**config.mk**
```make
export PLATFORM = ihp-sg13g2
export DESIGN_NAME = ca_search_sequencer
export DESIGN_NICKNAME = d
export VERILOG_FILES = /design/src/rtl/ca_search_pkg.sv /design/src/rtl/ca_epoch_counter.sv /design/src/rtl/ca_search_sequencer.sv
export SDC_FILE = /design/constraint.sdc
export NUM_CORES = 1
export LEC_CHECK = 0
export BUFFER_PORTS_ARGS = -buffer_cell sg13g2_buf_2
export CORE_UTILIZATION = 58
export CTS_CLUSTER_SIZE = 5
export DETAILED_ROUTE_END_ITERATION = 7
export PLACE_DENSITY = 0.82
export SYNTH_ARGS = -nofsm -noshare
export SYNTH_HDL_FRONTEND = slang
export SYNTH_SLANG_ARGS = --single-unit
```
**constraint.sdc**
```tcl
create_clock -name clk -period 1.7 [get_ports clk]
set_input_delay 0.51 -clock clk [delete_from_list [all_inputs] [get_ports clk]]
set_output_delay 0.51 -clock clk [all_outputs]
set_load 0.005 [all_outputs]
```
**src/rtl/ca_search_pkg.sv**
```systemverilog
// ca_search_pkg: shared state type, code constants and helpers for the C/A acquisition search sequencer.
// The TRACK state exists only when CA_SEARCH_EARLY_EXIT_EN is defined.
package ca_search_pkg;
    localparam int CA_CODE_LEN = 1023;
    localparam int CA_CHIP_W = 10;
    localparam int CA_PRN_W = 5;

    typedef enum logic [2:0] {
        S_IDLE,
        S_ALIGN,
        S_RUN,
        S_REPORT
`ifdef CA_SEARCH_EARLY_EXIT_EN
        ,
        S_TRACK
`endif
    } state_t;

    // States in which the generator is out of reset and producing chips
    function automatic logic gen_running(input state_t s);
`ifdef CA_SEARCH_EARLY_EXIT_EN
        return s == S_RUN || s == S_TRACK;
`else
        return s == S_RUN;
`endif
    endfunction
endpackage

```
**src/rtl/ca_epoch_counter.sv**
```systemverilog
// ca_epoch_counter: modulo-1023 chip counter with synchronous clear, enable and a wrap indication.
module ca_epoch_counter
    import ca_search_pkg::*;
(
    input  logic                 clk,
    input  logic                 reset,
    input  logic                 clr,
    input  logic                 en,
    output logic [CA_CHIP_W-1:0] count,
    output logic                 wrap
);
    localparam logic [CA_CHIP_W-1:0] LAST = CA_CHIP_W'(CA_CODE_LEN - 1);

    assign wrap = en && count == LAST;

    always_ff @(posedge clk) begin
        if (reset || clr)
            count <= '0;
        else if (en)
            count <= wrap ? '0 : count + 1'b1;
    end
endmodule

```
**src/rtl/ca_search_sequencer.sv**
```systemverilog
// ca_search_sequencer: steps the C/A generator through a PRN range and a ladder of code-phase hypotheses.
// Define CA_SEARCH_EARLY_EXIT_EN to lock onto a hit (TRACK state, found output).
module ca_search_sequencer
    import ca_search_pkg::*;
#(
    parameter int DWELL_PERIODS = 1,
    parameter int PHASE_STEP = 1
) (
    input  logic                 clk,
    input  logic                 reset,
    input  logic                 start,
    input  logic                 abort,
    input  logic [CA_PRN_W-1:0]  prn_first,
    input  logic [CA_PRN_W-1:0]  prn_last,
    input  logic                 result_ack,
    input  logic                 result_hit,
    output logic                 gen_reset,
    output logic [CA_PRN_W-1:0]  gen_prn,
    output logic [CA_CHIP_W-1:0] ref_chip,
    output logic [CA_CHIP_W-1:0] gen_chip,
    output logic [CA_CHIP_W-1:0] cur_phase,
    output logic                 dwell_done,
    output logic                 busy,
    output logic                 done,
    output logic                 found
);
    localparam logic [CA_CHIP_W-1:0] LAST = CA_CHIP_W'(CA_CODE_LEN - 1);
    localparam int PW = CA_CHIP_W + 1;

    state_t state, state_n;
    logic [CA_PRN_W-1:0] prn_last_q, gen_prn_n;
    logic [CA_CHIP_W-1:0] cur_phase_n, align_target;
    logic [PW-1:0] phase_sum;
    logic [7:0] periods;
    logic done_n, track_n, dwell_end, gen_wrap, ref_wrap_unused;

    // The generator must start one cycle after ref_chip reaches cur_phase-1
    assign align_target = cur_phase == '0 ? LAST : cur_phase - 1'b1;
    assign phase_sum = {1'b0, cur_phase} + PW'(PHASE_STEP);
    assign dwell_end = gen_chip == LAST && periods == 8'(DWELL_PERIODS - 1);

    ca_epoch_counter u_ref (
        .clk   (clk),
        .reset (reset),
        .clr   (state == S_IDLE || state_n == S_IDLE),
        .en    (state != S_IDLE),
        .count (ref_chip),
        .wrap  (ref_wrap_unused)
    );

    // Cleared while the generator is held, so the first running cycle shows chip 0
    ca_epoch_counter u_gen (
        .clk   (clk),
        .reset (reset),
        .clr   (!gen_running(state) || !gen_running(state_n)),
        .en    (gen_running(state)),
        .count (gen_chip),
        .wrap  (gen_wrap)
    );

`ifdef CA_SEARCH_EARLY_EXIT_EN
    assign track_n = state_n == S_TRACK;
`else
    logic unused_hit;
    assign unused_hit = result_hit;
    assign track_n = 1'b0;
`endif

    always_comb begin
        state_n = state;
        gen_prn_n = gen_prn;
        cur_phase_n = cur_phase;
        done_n = 1'b0;
        if (abort)
            state_n = S_IDLE;
        else case (state)
            S_IDLE: begin
                if (start && prn_first <= prn_last) begin
                    state_n = S_ALIGN;
                    gen_prn_n = prn_first;
                    cur_phase_n = '0;
                end else
                    done_n = start;
            end
            S_ALIGN: state_n = ref_chip == align_target ? S_RUN : S_ALIGN;
            S_RUN: state_n = dwell_end ? S_REPORT : S_RUN;
            S_REPORT: begin
                if (result_ack) begin
`ifdef CA_SEARCH_EARLY_EXIT_EN
                    if (result_hit) begin
                        state_n = S_TRACK;
                        done_n = 1'b1;
                    end else
`endif
                    if (phase_sum <= {1'b0, LAST}) begin
                        cur_phase_n = phase_sum[CA_CHIP_W-1:0];
                        state_n = S_ALIGN;
                    end else if (gen_prn < prn_last_q) begin
                        cur_phase_n = '0;
                        gen_prn_n = gen_prn + 1'b1;
                        state_n = S_ALIGN;
                    end else begin
                        state_n = S_IDLE;
                        done_n = 1'b1;
                    end
                end
            end
            default: state_n = state;
        endcase
    end

    always_ff @(posedge clk) begin
        if (reset) begin
            state <= S_IDLE;
            prn_last_q <= '0;
            periods <= '0;
            gen_reset <= 1'b1;
            gen_prn <= '0;
            cur_phase <= '0;
            dwell_done <= 1'b0;
            busy <= 1'b0;
            done <= 1'b0;
            found <= 1'b0;
        end else begin
            state <= state_n;
            if (state == S_IDLE && start && !abort)
                prn_last_q <= prn_last;
            periods <= state != S_RUN ? '0 : gen_wrap ? periods + 1'b1 : periods;
            gen_reset <= !gen_running(state_n);
            gen_prn <= gen_prn_n;
            cur_phase <= cur_phase_n;
            dwell_done <= state_n == S_REPORT;
            busy <= state_n != S_IDLE;
            done <= done_n;
            found <= track_n;
        end
    end
endmodule

```
==> results of run 1 <==
## worst paths after layout
path / startpoint / end / slack [ps]
setup / recovery: cur_phase[0] / dwell_done / 70
hold / removal: prn_last_q[0] / prn_last_q[0] / 320
setup reg to reg: cur_phase[0] / dwell_done / 70
hold reg to reg: prn_last_q[0] / prn_last_q[0] / 320
## power by group through the flow
stage                     combinational [mW]  sequential (mW)  clock (mW)
after global placement                 0.181             1.80           0
after global routing                   0.218             1.78       0.529
after CTS                              0.187             1.78       0.485
final                                  0.196             1.78       0.461
after detailed placement               0.186             1.80           0
after floorplan                        0.134             1.80           0
## synth_stat cells, types with 17 or more instances
cell      instances
a21oi_1          23
buf_1            22
dfrbpq_1         55
inv_1            17
nand2_1          29
nand3_1          17
nor2_1           47
nor2b_1          17
nor3_1           23
o21ai_1          20
xnor2_1          18
xor2_1           23
## layout by cell type, fill, tap and decap left out
cell type  count
nor4_1         7
inv_1         18
a21o_1         4
tielo          1
mux2_1         4
and2_1        10
o21ai_1       20
or4_1          2
buf_4         10
xor2_1        23
nand3_1       17
nand2_2        1
nand3b_1       2
nor2b_1       17
nor2_1        47
and3_1         6
a22oi_1        4
dfrbpq_1      55
buf_1         36
or2_1          8
xnor2_1       18
a221oi_1       6
buf_2         56
nand2b_1      12
nor4_2         2
nor3_1        23
tiehi         55
or3_1          8
a21oi_1       23
and4_1         7
nand2_1       29
nand4_1       10
## registers in the layout, indices dropped and copies added (netlist names)
| name | flops |
|---|---|
| done | 1 |
| gen_reset | 1 |
| busy | 1 |
| u_gen.count | 10 |
| u_ref.count | 10 |
| cur_phase | 10 |
| periods | 8 |
| prn_last_q | 5 |
| state | 3 |
| gen_prn | 5 |
| dwell_done | 1 |
## routing by layer
layer / GRT usage / up-vias
Metal1: - / 1647
Metal2: 0.228 / 1367
Metal3: 0.116 / 94
Metal4: 0.000243 / 7
Metal5: 0 / -
## critical path, delay by kind of cell, from the launching register on
kind	cells	cell delay (ps)
flip-flops	1	210
AO/OA/AOI/OAI	2	260
AND/OR/NAND/NOR	5	900
buffers and inverters	1	130
## repair_timing
action                     in CTS  in global routing
setup endpoints to repair       0                 10
setup buffers                   0                  5
resized for setup               0                  2
## cell type report
cell class	count	area, um^2	area share
tie cells	56	406	0.0559
multi-input cells	310	3150	0.434
flip-flops and latches	55	2690	0.371
inverters	17	92.5	0.0127
clock buffers	9	131	0.0180
repair buffers	93	784	0.108
clock inverters	1	5.44	0.000749
## cell families after synthesis
group,after synthesis
other,2
AO/OA/AOI/OAI,57
buffers and inverters,49
AND/OR/NAND/NOR,208
XOR/XNOR,41
flip-flops,55
multiplexers,4
==> flow_summary.toml, run 1 <==
[routing]
via_per_inst = 5.76
num_vias = 3115
dr_wl_metal3_um = 4610
avgRoutedWirePerCell_um = 21.1
antenna_left = 0
wl_metal2_um = 6300
drt_iter0_drc = 245
drc_errors = 0
highest_layer = "Metal5"
routed-wl-metal4_um = 444
drt_pass1_iterations = 4
drt-total-wl_um = 11400

[yosys]
muxShareOfSynthArea = 0.0116
synth-simple-area-share = 0.305
yosysWarnings = 1
synth-seq-area-share = 0.432
synth-seq-cells = 55
synth_top_cell_area_share = 0.432
synth_comb_area_leader = "simple AND/OR/NAND/NOR gates"
syn_area_um2 = 6230
ys.flop_type = "dfrbpq_1"
yosysTopAreaCell = "dfrbpq_1"
syn-instance-count = 416
synth_compound_area_frac = 0.0917
synth-xor-area-share = 0.0955
yosysUniqueCellTypes = 33
postSynthAreaPerCell_um2 = 15.0
ys_top_cells_by_area = "dfrbpq_1 (43%), nor2_1 (5.5%), xor2_1 (5.4%), xnor2_1 (4.2%), nand2_1 (3.4%)"

[critical_path]
crit_chain = "or4_1, buf_2, o21ai_1, nand2b_1, nand4_1, or3_1, o21ai_1, and4_1"
cp_data_required_time_ps = 1810
critical_path.slowest_cell = "or4_1"
worstSetupPathType = "reg -> reg"
worstPathMaxFanout = 6
reg2reg_depth = 8
critPathArrivalTime_ps = 1740
critPathLaunchType = "register"
max_stage_delay_ps = 260
endpoint_kind = "register"
cp_common_cell = "o21ai_1"

[timing]
drv_slew = 0
period_share = 0.960
drv_fanout = 0
setup_viol = 0
fin_hold_ws_ps = 325
skew_ps = 9.55
fin_ws_ps = 67.7
relSlewSlack = 0.861
tns_ps = 0
fin_crit_ps = 1630
tightestPinTransition_ps = 348
hold_viol = 0
fmax_mhz = 613

[floorplanning]
core_um2 = 10500
die_x_um = 139
die_height_um = 139
io_pins = 56
n_tap_cell = 0
start_util = 0.592
die_area_um2 = 19200
std_cell_rows = 27

[cells_and_area]
layout-drive-gt1-share = 0.128
fillCellCount = 534
fin_nets = 558
fin_area_um2 = 7270
n_antenna_cell = 0
final_cells = 541
fin_util = 0.690
syn_to_final_growth_pct = 16.6

[power_and_ir_drop]
p_leak_nw = 233
ir_drop_mv = 4.44
pwr-share-seq = 0.730
combPwrFrac = 0.080
powerDensity_nw_per_um2 = 335
pwr-share-clk = 0.189
intPower_mw = 2.05
switching_share = 0.159
switchingPower_mw = 0.388
power_mw = 2.43

[run]
maxCapViolCount = 0

[global_route]
first_global_vias = 2965
grt_start_max_net_pins = 9
antenna_found_initial = 0
grt.total_usage = 0.0826
gr-total-overflow = 0
grt_first_pass_wirelength_um = 18400

[clock_network]
tritoncts = "done"
cts_hold_buf = 0
cts-buffers-inserted = 9
clockRootBuffer = "buf_4"
cts_buffer_depth = 2
path_clk_slew_ps = 50
clk_latency_ps = 230
h-tree-depth = 3
cts.sinks = 55

[placed_design]
dp_hpwl_um = 9000
post_dp_cell_area_um2 = 7080
port_buffers = 53
post-place-ws_ps = -68.9
dp_cells = 526
finalWeightedCongestion = 0.532

[hold_path]
min_path_type = "reg -> reg"
hold-path-cell-count = 2

[status]
status = "finished, final reports clean"
Power figures use the tool's default switching activity.
==> inputs of run 2 (changes only) <==
Settings changed: SYNTH_HIERARCHICAL from default to 1.
==> run 2 against run 1 <==
The run now ends with negative setup slack unresolved. Clock-buffer cell count increased by 6. Synthesized area increased by 4.9%. Non-clock buffer count increased by 22. Total power increased by 0.40%. Register-to-register slack got worse by 60 ps. Worst setup slack got worse by 71 ps. Sequential cell count unchanged. Hold slack improved by 2.4 ps.
==> flow_summary.toml, run 2 <==
[yosys]
synth-seq-cells = 55
yosysMostFrequentCell = "dfrbpq_1"
yosysUniqueCellTypes = 36
yosysWarnings = 5
syn-instance-count = 435
synth_top_cell_area_share = 0.412
ys.flop_type = "dfrbpq_1"
postSynthAreaPerCell_um2 = 15.0
synth-seq-area-share = 0.412
ys_top_cells_by_area = "dfrbpq_1 (41%), a221oi_1 (5.3%), nor2_1 (4.4%), o21ai_1 (4.4%), nand4_1 (3.7%)"
yosysTopAreaCell = "dfrbpq_1"
synth_commonest_cells = "dfrbpq_1 (55), nor2_1 (40), o21ai_1 (32), inv_1 (29)"
syn_area_um2 = 6540

[critical_path]
endpoint_kind = "register"
cp_data_required_time_ps = 1790
worstSetupPathType = "in -> reg"
worstPathMaxFanout = 8
r2r_slack_ps = 10
crit_chain = "buf_16, nand2b_1, o21ai_1, a221oi_1, or2_1, a221oi_1, nand3_1, or2_1, buf_8, a221oi_1"
max_stage_delay_ps = 190
critPathArrivalTime_ps = 1790
critical_path.slowest_cell = "a221oi_1"
critPathLaunchType = "input port"
cp_common_cell = "a221oi_1"

[hold_path]
min_path_type = "reg -> reg"

[clock_network]
path_clk_slew_ps = 50
h-tree-depth = 3
cts_hold_buf = 0
clockRootBuffer = "buf_4"
cts-buffers-inserted = 9
cts.sinks = 55
clk_latency_ps = 230
cts_buffer_depth = 2
tritoncts = "done"

[global_route]
antenna_found_initial = 0
grt_start_max_net_pins = 9
gr-total-overflow = 0
grt_first_pass_wirelength_um = 21500
grt.total_usage = 0.0924
first_global_vias = 3492

[cells_and_area]
top_regs = "cur_phase (10), u_gen/count (10), u_ref/count (10)"
layout-drive-gt1-share = 0.161
fin_nets = 612
final_common_cell = "buf_1"
layout_common_cells = "buf_1 (60), tiehi (55), buf_2 (52), dfrbpq_1 (51), nor2_1 (39)"
fin_util = 0.747
syn_to_final_growth_pct = 23.1
n_antenna_cell = 0

[timing]
fin_crit_ps = 1700
relSlewSlack = 0.849
rsz0062_at_grt = "true"
tns_ps = -3.31
skew_ps = 6.90
drv_slew = 0
hold_viol = 0
tightestPinTransition_ps = 379
fin_ws_ps = -3.31
fmax_mhz = 587
period_share = 1.00
setup_viol = 1
drv_fanout = 0

[floorplanning]
n_tap_cell = 0
die_area_um2 = 19900
core_um2 = 10800
io_pins = 56
std_cell_rows = 27
die_x_um = 141
start_util = 0.607
die_height_um = 141

[routing]
antenna_left = 0
via_per_inst = 6.17
drt_pass1_iterations = 5
drt-total-wl_um = 13400
avgRoutedWirePerCell_um = 22.3
wl_metal2_um = 7640
num_vias = 3709
routed-wl-metal4_um = 526
drt_iter0_drc = 450
dr_wl_metal3_um = 5240
drc_errors = 0

[power_and_ir_drop]
p_leak_nw = 211
ir_drop_mv = 3.96
powerDensity_nw_per_um2 = 304

[placed_design]
port_buffers = 53
post-place-ws_ps = -210
dp_hpwl_um = 10500
finalWeightedCongestion = 0.463

[status]
status = "finished, violations left"
violations = "negative setup slack"

[run]
maxCapViolCount = 0
-- run 2: changes by cell type after synthesis, sizes merged, moves of 6 or more --
cell,change
a221oi,+18
buf,-15
inv,+12
nand4,+12
o21ai,+12
xor2,-11
xnor2,-9
nand3,+8
nor2,-7
nand3b,+6
nor3,-6
-- run 2: area by class of cell --
class | count | area [um^2]
timing repair buffer | 115 | 1100
clock buffer | 15 | 174
inverter | 29 | 160
clock inverter | 1 | 5.44
tie | 56 | 406
multi-input combinational | 330 | 3500
fill | 499 | 2730
sequential | 55 | 2700
-- run 2: critical path, delay by kind of cell --
family	cells	cell delay, ps
buf+inv	2	160
compound gates	4	610
simple gates	4	530
-- run 2: timing repair --
item	CTS	global route
endpoints found under the setup margin	0	29
setup buffers	0	10
gates resized for setup	0	19
-- run 2: cells by family (layout without fill, tap and decap cells) --
kind of cell	after synthesis	in the layout	share of synthesized area
and+or+nand+nor	218	218	0.323
other	4	56	0.00444
buffers and inverters	46	160	0.0544
xor gates and xnor gates	21	21	0.0466
muxes	9	9	0.0250
DFF	55	55	0.412
AOI/OAI and AO/OA	82	82	0.135
-- run 2: metal layers --
| metal | vias to the layer above | share of wire | global-route usage |
|---|---|---|---|
| Metal5 | - | 0.0016 | 0 |
| Metal1 | 1870 | - | - |
| Metal2 | 1720 | 0.57 | 0.258 |
| Metal3 | 117 | 0.39 | 0.127 |
| Metal4 | 2 | 0.039 | 0.000468 |
-- run 2: path summary, 6_finish.rpt --
kind	from	to	cells past startpoint
worst max-delay path	prn_last[0]	u_gen/count[5]	10
worst min-delay path	periods[7]	periods[7]	2
worst max register to register	gen_prn[2]	u_gen/count[5]	9
worst min register to register	periods[7]	periods[7]	2
-- run 2: report_power, final --
| group | switching (mW) | internal [mW] | total, mW |
|---|---|---|---|
| Sequential | 0.00855 | 1.76 | 1.77 |
| Clock | 0.284 | 0.237 | 0.521 |
| Combinational | 0.0809 | 0.0770 | 0.158 |
-- run 2: through the flow --
step	power, mW	instances	hold WS (ps)	area (um^2)
finish	2.44	601	327	8050
global route	2.52	601	348	8050
global placement	1.92	576	309	7630
floorplan	1.88	487	296	6930
detailed placement	1.93	576	314	7630
CTS	2.44	592	332	7810
